$ cat src/rtl/lc3_pkg.sv
// Shared LC3 definitions: opcodes, control-field codes and the execute control word layout.
// Used by decode, execute, writeback and the verification predictor.
package lc3_pkg;

    typedef enum logic [3:0] {
        OP_BR   = 4'b0000,
        OP_ADD  = 4'b0001,
        OP_LD   = 4'b0010,
        OP_ST   = 4'b0011,
        OP_JSR  = 4'b0100,
        OP_AND  = 4'b0101,
        OP_LDR  = 4'b0110,
        OP_STR  = 4'b0111,
        OP_RTI  = 4'b1000,
        OP_NOT  = 4'b1001,
        OP_LDI  = 4'b1010,
        OP_STI  = 4'b1011,
        OP_JMP  = 4'b1100,
        OP_RES  = 4'b1101,
        OP_LEA  = 4'b1110,
        OP_TRAP = 4'b1111
    } op_t;

    localparam logic [1:0] ALU_ADD = 2'b00;
    localparam logic [1:0] ALU_AND = 2'b01;
    localparam logic [1:0] ALU_NOT = 2'b10;

    localparam logic [1:0] PCS1_NONE = 2'b00;
    localparam logic [1:0] PCS1_OFF9 = 2'b01;
    localparam logic [1:0] PCS1_OFF6 = 2'b10;
    localparam logic [1:0] PCS1_ZERO = 2'b11;

    localparam logic [1:0] W_ALU = 2'b00;
    localparam logic [1:0] W_PC  = 2'b01;
    localparam logic [1:0] W_MEM = 2'b10;

    // Bit order matches the e_control bus: {alu, pcselect1, pcselect2, op2select}.
    typedef struct packed {
        logic [1:0] alu_control;
        logic [1:0] pcselect1;
        logic       pcselect2;
        logic       op2select;
    } e_ctrl_t;

endpackage

$ cat src/rtl/lc3_decode_if.sv
// Decode-stage bus: fetch-side inputs plus the registered decode outputs.
// The decoder drives the outputs through the master modport.
interface lc3_decode_if;

    logic        enable_decode;
    logic [15:0] Instr_dout;
    logic [15:0] npc_in;
    logic [15:0] IR;
    logic [15:0] npc_out;
    logic [5:0]  e_control;
    logic [1:0]  w_control;
    logic        mem_control;

    modport master (
        input  enable_decode, Instr_dout, npc_in,
        output IR, npc_out, e_control, w_control, mem_control
    );

    modport slave (
        output enable_decode, Instr_dout, npc_in,
        input  IR, npc_out, e_control, w_control, mem_control
    );

endinterface

$ cat src/rtl/lc3_decode_ctrl.sv
// Combinational LC3 instruction decoder: instruction word to execute/writeback/memory controls.
// Unsupported opcodes produce all-zero controls.
module lc3_decode_ctrl
    import lc3_pkg::*;
(
    input  logic [15:0] instr,
    output e_ctrl_t     e_control,
    output logic [1:0]  w_control,
    output logic        mem_control
);

    op_t opcode;
    assign opcode = op_t'(instr[15:12]);

    always_comb begin
        e_control   = '0;
        w_control   = W_ALU;
        mem_control = 1'b0;
        unique case (opcode)
            OP_ADD: begin
                e_control.alu_control = ALU_ADD;
                e_control.op2select   = ~instr[5];
            end
            OP_AND: begin
                e_control.alu_control = ALU_AND;
                e_control.op2select   = ~instr[5];
            end
            OP_NOT: e_control.alu_control = ALU_NOT;
            OP_BR, OP_LD, OP_LDI, OP_LEA, OP_ST, OP_STI: begin
                e_control.pcselect1 = PCS1_OFF9;
                e_control.pcselect2 = 1'b1;
            end
            OP_LDR, OP_STR: e_control.pcselect1 = PCS1_OFF6;
            OP_JMP:         e_control.pcselect1 = PCS1_ZERO;
            default: ;
        endcase

        // Writeback source and indirect flag depend only on the opcode.
        case (opcode)
            OP_LD, OP_LDR, OP_LDI: w_control = W_MEM;
            OP_LEA:                w_control = W_PC;
            default:               w_control = W_ALU;
        endcase
        mem_control = (opcode == OP_LDI) || (opcode == OP_STI);
    end

endmodule

$ cat src/rtl/lc3_decode.sv
// LC3 decode stage: registers the fetched instruction and npc and the decoded control words.
// Loads on enable_decode, holds otherwise; synchronous reset clears everything.
module lc3_decode
    import lc3_pkg::*;
(
    input  logic         clock,
    input  logic         reset,
    lc3_decode_if.master bus
);

    e_ctrl_t     dec_e;
    logic [1:0]  dec_w;
    logic        dec_mem;

    logic [15:0] ir_d,  ir_q;
    logic [15:0] npc_d, npc_q;
    e_ctrl_t     e_d,   e_q;
    logic [1:0]  w_d,   w_q;
    logic        mem_d, mem_q;

    lc3_decode_ctrl u_ctrl (
        .instr       (bus.Instr_dout),
        .e_control   (dec_e),
        .w_control   (dec_w),
        .mem_control (dec_mem)
    );

    always_comb begin
        ir_d  = ir_q;
        npc_d = npc_q;
        e_d   = e_q;
        w_d   = w_q;
        mem_d = mem_q;
        if (bus.enable_decode) begin
            ir_d  = bus.Instr_dout;
            npc_d = bus.npc_in;
            e_d   = dec_e;
            w_d   = dec_w;
            mem_d = dec_mem;
        end
    end

    always_ff @(posedge clock) begin
        if (reset) begin
            ir_q  <= '0;
            npc_q <= '0;
            e_q   <= '0;
            w_q   <= '0;
            mem_q <= 1'b0;
        end else begin
            ir_q  <= ir_d;
            npc_q <= npc_d;
            e_q   <= e_d;
            w_q   <= w_d;
            mem_q <= mem_d;
        end
    end

    assign bus.IR          = ir_q;
    assign bus.npc_out     = npc_q;
    assign bus.e_control   = e_q;
    assign bus.w_control   = w_q;
    assign bus.mem_control = mem_q;

endmodule

$ cat src/flat_wrapper.sv
// flat-port wrapper written by rule: the top's interface ports become plain ports
module lc3_decode_flat import lc3_pkg::*;
  (clock, reset, bus_enable_decode, bus_Instr_dout, bus_npc_in, bus_IR, bus_npc_out, bus_e_control, bus_w_control, bus_mem_control);
  lc3_decode_if bus_i ();
  input  logic clock;
  input  logic reset;
  input wire logic [$bits(bus_i.enable_decode)-1:0] bus_enable_decode;
  input wire logic [$bits(bus_i.Instr_dout)-1:0] bus_Instr_dout;
  input wire logic [$bits(bus_i.npc_in)-1:0] bus_npc_in;
  output wire logic [$bits(bus_i.IR)-1:0] bus_IR;
  output wire logic [$bits(bus_i.npc_out)-1:0] bus_npc_out;
  output wire logic [$bits(bus_i.e_control)-1:0] bus_e_control;
  output wire logic [$bits(bus_i.w_control)-1:0] bus_w_control;
  output wire logic [$bits(bus_i.mem_control)-1:0] bus_mem_control;
  assign bus_i.enable_decode = bus_enable_decode;
  assign bus_i.Instr_dout = bus_Instr_dout;
  assign bus_i.npc_in = bus_npc_in;
  assign bus_IR = bus_i.IR;
  assign bus_npc_out = bus_i.npc_out;
  assign bus_e_control = bus_i.e_control;
  assign bus_w_control = bus_i.w_control;
  assign bus_mem_control = bus_i.mem_control;
  lc3_decode u_core (.clock(clock), .reset(reset), .bus(bus_i));
endmodule
$ cat config.mk
export PLATFORM = ihp-sg13g2
export DESIGN_NAME = lc3_decode_flat
export DESIGN_NICKNAME = d
export VERILOG_FILES = /design/src/rtl/lc3_pkg.sv /design/src/rtl/lc3_decode_if.sv /design/src/rtl/lc3_decode_ctrl.sv /design/src/rtl/lc3_decode.sv /design/src/flat_wrapper.sv
export SDC_FILE = /design/constraint.sdc
export NUM_CORES = 1
export LEC_CHECK = 0
export ABC_AREA = 1
export CELL_PAD_IN_SITES_DETAIL_PLACEMENT = 0
export CELL_PAD_IN_SITES_GLOBAL_PLACEMENT = 1
export CORE_MARGIN = 24
export CORE_UTILIZATION = 40
export DETAILED_ROUTE_END_ITERATION = 6
export DONT_BUFFER_PORTS = 1
export GPL_TIMING_DRIVEN = 1
export PLACE_DENSITY = 0.69
export SLEW_MARGIN = 10
export SYNTH_ARGS = -nofsm -noshare
export SYNTH_HDL_FRONTEND = slang
export SYNTH_SLANG_ARGS = --single-unit
$ cat constraint.sdc
create_clock -name clock -period 1 [get_ports clock]
set_input_delay 0.15 -clock clock [delete_from_list [all_inputs] [get_ports clock]]
set_output_delay 0.15 -clock clock [all_outputs]
set_load 0.05 [all_outputs]
==> results of run 1 <==
[cell usage after synthesis]
master    count
dfrbpq_1     41
a21oi_1      38
o21ai_1      35
inv_1        33
nand2_1       9
nor2_1        6
buf_8         5
buf_4         3
nand2_2       3
nand4_1       3
buf_16        2
inv_2         2
inv_4         2
nand3_1       2
nor2b_1       2
a22oi_1       1
buf_2         1
inv_8         1
nor2_2        1
nor3_1        1
tiehi         1
[area by class of cell]
type,count,share of cell area [%]
tie cells,41,7.495
clock buffers,9,3.291
multi-input cells,101,22.76
inverters,38,5.896
flip-flops and latches,41,50.59
repair buffers,44,9.004
clock inverters,7,0.9598
[per-layer routing]
metal	global-route usage (%)	vias up
Metal4	0.09390	0
Metal5	0	-
Metal1	-	789
Metal2	11.97	566
Metal3	7.705	13
[flip-flops by register name (all words and copies together), names as in the netlist]
| name | flops |
|---|---|
| u_core.bus.e_control | 6 |
| u_core.bus.w_control | 2 |
| u_core.bus.IR | 16 |
| u_core.bus.mem_control | 1 |
| u_core.bus.npc_out | 16 |
[worst max-delay path, cell delays in order]
cell and delay (ns):
dlygate4sd3_1 0.36, a21oi_1 0.06, dlygate4sd3_1 0.37
[kinds of logic after synthesis]
family | Yosys count
AOI/OAI and AO/OA | 74
buffers and inverters | 49
DFF | 41
other | 1
and+or+nand+nor | 27
[worst paths after layout]
path | start | end | slack [ns] | cells after the start
worst min-delay path | bus_enable_decode | u_core.bus.npc_out[0] | 0.001 | 1
worst max register to register | u_core.bus.npc_out[1] | u_core.bus.npc_out[1] | 0.20 | 3
worst max-delay path | bus_enable_decode | u_core.bus.npc_out[1] | 0.16 | 3
worst min register to register | u_core.bus.IR[15] | u_core.bus.IR[15] | 0.29 | 2
[power by group]
part           internal [mW]  total, mW  switching, mW
clock                  0.351      0.733          0.381
sequential              2.32       2.38         0.0622
combinational         0.0777      0.314          0.236
[stage by stage]
stage          instance area, µm²  hold WS [ns]
3_5_place_dp                 3736        0.2091
6_report                     3970      0.001147
5_1_grt                      3970      0.003035
4_1_cts                      3921      0.008536
2_1_floorplan                3705        0.2027
3_3_place_gp                 3736        0.2071
[repair_timing]
item                       in CTS  in global routing
setup endpoints to repair       0                  0
hold buffers                    1                  3
hold endpoints to repair        5                  2
==> metrics.md, run 1 <==
| Metric | Value |
|---|---|
| Share of layout cells above drive strength 1 | roughly 6.8% |
| Taps Inserted | 0 |
| Final WS setup | 0.1589 ns |
| Area occupied by registers | 2009 µm² |
| Die W | between 100 and 150 µm |
| Metal4 WL post-DR | 50 µm |
| Initial antenna violation count | 0 |
| Area leader, netlist | dfrbpq_1 |
| Placed insts | between 200 and 300 |
| Root Driver | buf_4 |
| CTS-repair resized insts | 0 |
| Clk slew on worst S/H paths | around 0.04 ns |
| Crit share post-route | between 80% and 90% |
| Max Slew Vio Count | 0 |
| Worst path required time | 1.11 ns |
| Simple-gate share of the synthesized area | 6.748% |
| CTS sink cnt | ~40 |
| Synth warn | 1 |
| Main combinational cell family by area after synthesis | compound AO/OA/AOI/OAI gates |
| Largest net degree at the start of global routing | 71 |
| Synth Cell Area | 3415 µm² |
| Wl on Metal2 | 3.553 mm |
| PortBufs | 0 |
| Tmin final | approximately 0.84 ns |
| Drt via density | a little under 5 |
| Synth unique cells | 21 |
| Endpoints failing setup | 0 |
| Pins over their fanout limit | 0 |
| Global-route wire length before repair | 9.914 mm |
| Via count | 1,368 |
| Power per cell area | ~860 nW/µm² |
| Core area | 8012 µm² |
| Leak | between 200 and 300 nW |
| Clock Tree Buf Depth | 2 |
| CTS tree | built |
| RSZ-0062 raised after global routing | no |
| Initial core utilization | 42.62% |
| DR WL/cell | 23.78 µm |
| Xor/xnor share of the synthesized area | 0% |
| Area of the multi-input gates | around 900 µm² |
| Seq/Total Area, Yosys | ~59% |
| Die height | around 140 µm |
| Num CTS Buffers | 9 |
| Fill count | 494 |
| Drt drc | 0 |
| Max Cap Viol | 0 |
| Rel. slew slack | 89.55% |
| Die Area | 19,710 µm² |
| First-pass iteration count of the detailed router | 4 |
| Crit-path max FO | 70 |
| I/O pin count | 76 |
| Fmax | 1189 MHz |
| Routed Antenna Nets | 0 |
| Nets | 311 |
| GRT Total Usage | 4.819% |
| Status | finished clean |
| Worst Setup End Kind | register |
| Initial DRC count | 83 |
| Most frequent cells in the layout | 41 x dfrbpq_1, 41 x tiehi, 40 x inv_1, 39 x buf_1, 38 x a21oi_1 |
| Area share of the largest cell type after synthesis | 58.82% |
| DR WL Metal3 | between 3 and 4 mm |
| Gr ovfl total | 0 |
| Area Overhead vs Synth | 16.26% |
| Arr. time, crit path | 0.95 ns |
| Final Util | between 40% and 50% |
| Layout Cells excl Fill | 281 |
| Clock Skew | 0 ns |
| Final Hold Fails | 0 |
| Worst Max-Slew Pin Slew | ~0.26 ns |
| Synth Register Bits | 41 |
| Rows | 23 |
| Top layer in use | Metal4 |
| Worst min-delay path class | input port to register |
| Clock latency on the worst-skew pair | 0.22 ns |
| Cell count after synthesis | 192 |
| Post-CTS Setup Inserts | 0 |
| Post-synthesis mux area share | 0% |
| Compound-Gate Fraction of Synth Area | 19.71% |
| PnR Total Power | 3.430 mW |
| Final wirelength | 6.683 mm |
| Syn avg cell area | roughly 18 µm² |
| Hpwl dp | 5.254 mm |
| Final sum of negative setup slack | 0 ns |
| Gpl congestion | 0.5242 |
| CP startpoint kind | input port |
| Inserted Diodes | 0 |
| Crit Path Class | input port to register |
| VDD IR max | 3.570 mV |
| H-tree levels | 3 |
| Synth area leaders | dfrbpq_1 59%, a21oi_1 10%, o21ai_1 9.3% |
| Vias in the first global route | 1,455 |
| Worst slack, placed | 0.3122 ns |
(Power assumes the default switching activity.)
==> inputs of run 2 (changes only) <==
clock period = 0.8 ns   (was 1 ns; I/O delays follow)
==> metrics.md, run 2 (same netlist as run 1, synthesis figures left out) <==
| Metric | Value |
|---|---|
| Status | finished, violations left |
| Failing checks | negative hold slack |
| Crit share post-route | between 90% and 100% |
| Die W | 140.4 µm |
| Final wirelength | 7.327 mm |
| Clock Skew | 0 ns |
| CP startpoint kind | register |
| Area Overhead vs Synth | 32.20% |
| Rows | 23 |
| Crit-path max FO | 2 |
| CP cell instances | buf_1 |
| Tmin final | 0.7491 ns |
| H-tree levels | 3 |
| Worst Max-Slew Pin Slew | between 0.2 and 0.25 ns |
| CP delay by family, top | buffers and inverters |
| Final sum of negative setup slack | 0 ns |
| Initial antenna violation count | 0 |
| Worst Path Buf+Inv | 1 |
| Die Area | 19,710 µm² |
| Tightest hold margin | -0.02515 ns |
| Largest net degree at the start of global routing | 68 |
| Num CTS Buffers | 9 |
| Power per cell area | between 900 and 1000 nW/µm² |
| CTS tree | built |
| Leak | 242.9 nW |
| Gr ovfl total | 0 |
| Initial core utilization | 42.62% |
| Rel. slew slack | 91.06% |
| GRT Total Usage | 5.156% |
| Worst Setup End Kind | output pin |
| CP peak stage delay | around 0.21 ns |
| Metal4 WL post-DR | 90 µm |
| Drt via density | 4.911 |
| Routed Antenna Nets | 0 |
| DR WL/cell | 23.26 µm |
| PortBufs | 0 |
| I/O pin count | 76 |
| Clock latency on the worst-skew pair | 0.23 ns |
| Clock Tree Buf Depth | 2 |
| VDD IR max | 5.847 mV |
| Max Slew Vio Count | 0 |
| Global-route wire length before repair | 10.81 mm |
| Crit Path Class | register to output pin |
| Wl on Metal2 | 4.089 mm |
| Inserted Diodes | 0 |
| Arr. time, crit path | 0.63 ns |
| Vias in the first global route | 1,617 |
| Worst min-delay path class | input port to register |
| CP max stage cell | buf_1 |
| Core area | around 8000 µm² |
| First-pass iteration count of the detailed router | 4 |
| CTS sink cnt | 41 |
| Fmax | 1335 MHz |
| Die height | 140.4 µm |
| Most frequent cells in the layout | 41 x dfrbpq_1, 41 x tiehi, 40 x inv_1, 38 x a21oi_1 |
| Hpwl dp | approximately 5.3 mm |
| Endpoints failing setup | 0 |
| Gpl congestion | 0.5178 |
| Pins over their fanout limit | 0 |
| Share of layout cells above drive strength 1 | around 17% |
| RSZ-0062 raised after global routing | no |
| Worst path required time | 0.68 ns |
| Max Cap Viol | 0 |
| DR WL Metal3 | 3.143 mm |
| Root Driver | buf_4 |
| Post-CTS Setup Inserts | 0 |
| Via count | between 1,500 and 2,000 |
| Clk slew on worst S/H paths | 0.04 ns |
| Nets | 345 |
| Final Hold Fails | 28 |
| Initial DRC count | 90 |
| Taps Inserted | 0 |
| Drt drc | 0 |
## run 2: cell types whose count changed in the layout (fill, tap and decap cells not counted), sizes merged
cell	delta
dlygate4sd3	+26
buf	+8
## run 2: per-layer routing
metal / global-route usage [%] / part of all wire, % / vias to the layer above
Metal1: - / - / 857
Metal4: 0.09390 / 1.2 / 2
Metal2: 13.00 / 56 / 668
Metal5: 0 / 0.041 / -
Metal3: 8.100 / 43 / 20
## run 2: worst register-to-register path, stage delays in order (launching register included)
cell and delay, ns:
dfrbpq_1 0.19, inv_1 0.03, a21oi_1 0.07, nor2b_1 0.10
## run 2: final cells by class
type / instances / area (µm²)
sequential: 41 / 2009
inverter: 38 / 234.1
clock inverter: 7 / 38.10
fill: 458 / 3498
clock buffer: 9 / 130.6
multi-input combinational: 101 / 903.6
timing repair buffer: 78 / 901.8
tie: 41 / 297.6
## run 2: repair_timing
action	4_1_cts	5_1_grt
endpoints found under the hold margin	30	3
hold buffers	27	3
gates resized for setup	0	33
endpoints found under the setup margin	0	33
## run 2: worst paths after layout
kind	startpoint	to	slack, ns	cells after the start
setup / recovery	u_core.bus.IR[9]	bus_IR[9]	0.05	1
hold / removal	bus_enable_decode	u_core.bus.IR[12]	-0.03	1
setup reg to reg	u_core.bus.e_control[2]	u_core.bus.e_control[2]	0.30	3
hold reg to reg	u_core.bus.IR[15]	u_core.bus.IR[15]	0.29	2
## run 2: power by group
part	internal, mW	switching, mW
Combinational	0.194	0.357
Clock	0.439	0.478
Sequential	2.90	0.0381
## run 2: metrics by stage
stage	setup WS (ns)	utilization, %	cells	instance area, µm²	power (mW)
floorplan	0.1605	-	232	3705	3.371
global placement	0.2167	47.37	269	3796	3.403
detailed placement	0.1888	47.37	269	3796	3.409
CTS	0.004913	54.98	312	4405	4.424
global route	0.001826	56.34	315	4514	4.607
finish	0.05092	56.34	315	4514	4.407
==> inputs of run 3 (changes only) <==
clock period = 0.9 ns   (was 0.8 ns; I/O delays follow)
==> metrics.md, run 3 (same netlist as run 1, synthesis figures left out) <==
| Metric | Value |
|---|---|
| Worst Setup End Kind | output pin |
| Max Slew Vio Count | 0 |
| Global-route wire length before repair | 10.22 mm |
| VDD IR max | 6.971 mV |
| Drt via density | approximately 4.9 |
| H-tree levels | 3 |
| Tmin final | 0.7742 ns |
| Metal3 Track Usage GR | between 8 and 9% |
| First-pass iteration count of the detailed router | 4 |
| Hold Startpoint | bus_enable_decode |
| Switching Power | between 0.7 and 0.8 mW |
| Gr ovfl total | 0 |
| Area occupied by registers | 2009 µm² |
| CTS tree | built |
| Metal2 Usage GRT | between 10% and 20% |
| Final wirelength | 6.775 mm |
| Inserted Diodes | 0 |
| Die W | 140.4 µm |
| Rows | 23 |
| I/O pin count | 76 |
| Area of the multi-input gates | 903.6 µm² |
| Initial antenna violation count | 0 |
| Most frequent cells in the layout | 48 x buf_1, 41 x dfrbpq_1, 41 x tiehi, 40 x inv_1, 38 x a21oi_1 |
| Core area | 8012 µm² |
| Root Driver | buf_4 |
| GRT Total Usage | 4.880% |
| GR Util Metal4 | less than 1% |
| Comb pwr share | 11.1% |
| Internal power | between 3 and 4 mW |
| Crit Path Class | register to output pin |
| Gpl congestion | 0.5165 |
| CP startpoint kind | register |
| Clk pwr share | 21.1% |
| CTS sink cnt | 41 |
| Initial DRC count | 83 |
| Worst r2r src | u_core.bus.e_control[2] |
| Crit-path max FO | 2 |
| Largest net degree at the start of global routing | 71 |
| Post-CTS Setup Inserts | 0 |
| Fmax | roughly 1300 MHz |
| Vias in the first global route | 1,550 |
| Final sum of negative setup slack | 0 ns |
| PortBufs | 0 |
| Leak | 256.2 nW |
| Area Overhead vs Synth | 23.65% |
| Share of layout cells above drive strength 1 | ~6% |
| Clock latency on the worst-skew pair | 0.22 ns |
| Final Hold Fails | 15 |
| Die height | 140.4 µm |
| Worst Path Buf+Inv | 1 |
| Clock Skew | 0 ns |
| Pins over their fanout limit | 0 |
| CP cell instances | buf_1 |
| Sw Share | 19.76% |
| Clk slew on worst S/H paths | 0.05 ns |
| Taps Inserted | 0 |
| Drt drc | 0 |
| Worst min-delay path class | input port to register |
| Endpoints failing setup | 0 |
| Arr. time, crit path | ~0.64 ns |
| Die Area | 19,710 µm² |
| Via count | between 1,000 and 1,500 |
| Failing checks | negative hold slack |
| Leading cell type in the layout, fill and taps excluded | buf_1 |
| Initial core utilization | 42.62% |
| Worst path required time | 0.76 ns |
| Crit share post-route | 86.02% |
| Max Cap Viol | 0 |
| Power per cell area | 911.9 nW/µm² |
| DR WL/cell | between 20 and 25 µm |
| CP max stage cell | buf_1 |
| Hpwl dp | 5.188 mm |
| Tightest hold margin | -0.01606 ns |
| CP delay by family, top | buffers and inverters |
| Worst Max-Slew Pin Slew | roughly 0.24 ns |
| Status | finished, violations left |
| R2R cell count | 3 |
| Routed Antenna Nets | 0 |
| RSZ-0062 raised after global routing | no |
| CP peak stage delay | 0.22 ns |
| Critical path depth | 1 |
| Nets | 331 |
| R2R Setup Slk | 0.41 ns |
| Worst setup path end | bus_npc_out[12] |
| CP startpoint | u_core.bus.npc_out[12] |
| Num CTS Buffers | 9 |
| Seq pwr share | between 60 and 70% |
| Clock Tree Buf Depth | 2 |
| R2R Path End | u_core.bus.e_control[2] |
| Most Crowded Layer GR | Metal2 |
| Fill count | 463 |
| Rel. slew slack | 90.45% |
## run 3: changes by cell type in the layout (fill, tap and decap cells not counted), sizes merged
cell | before | now
dlygate4sd3 | 30 | 16
## run 3: per-stage QoR
| step | instance area (µm²) | total power, mW | std cells | setup slack (ns) | util [%] |
|---|---|---|---|---|---|
| 6_report | 4222 | 3.850 | 301 | 0.1258 | 52.69 |
| 5_1_grt | 4222 | 4.020 | 301 | 0.07452 | 52.69 |
| 4_1_cts | 4010 | 3.862 | 288 | 0.1095 | 50.05 |
| 3_5_place_dp | 3792 | 3.028 | 269 | 0.2383 | 47.33 |
| 3_3_place_gp | 3792 | 3.024 | 269 | 0.2668 | 47.33 |
| 2_1_floorplan | 3705 | 2.996 | 232 | 0.2605 | - |
## run 3: cell type report
cell class,count,area share (%)
tie cells,41,7.048
clock buffers,9,3.094
repair buffers,64,14.44
multi-input cells,101,21.40
clock inverters,7,0.9024
inverters,38,5.544
flip-flops and latches,41,47.57
## run 3: power groups by stage
stage | clock, mW | sequential [mW] | combinational [mW]
2_1_floorplan | 0 | 2.82 | 0.180
3_3_place_gp | 0 | 2.64 | 0.385
3_5_place_dp | 0 | 2.64 | 0.387
4_1_cts | 0.853 | 2.61 | 0.398
5_1_grt | 0.935 | 2.62 | 0.470
6_report | 0.812 | 2.61 | 0.427
## run 3: how the worst min path moves through the flow
| stage | endpoint | cells after the start |
|---|---|---|
| final | u_core.bus.npc_out[6] | 1 |
| after global routing | u_core.bus.npc_out[14] | 2 |
| after CTS | u_core.bus.npc_out[0] | 1 |
| after detailed placement | u_core.bus.w_control[1] | 1 |
| after global placement | u_core.bus.w_control[1] | 1 |
| after floorplan | u_core.bus.IR[13] | 1 |
## run 3: routing by layer
metal	wire length (µm)	share of wire [%]
Metal3	3172	47
Metal4	60	0.89
Metal2	3541	52
Metal5	0	0
## run 3: repair_timing
action,4_1_cts,5_1_grt
hold buffers,3,13
resized for setup,0,0
endpoints found under the setup margin,0,0
hold endpoints to repair,6,13
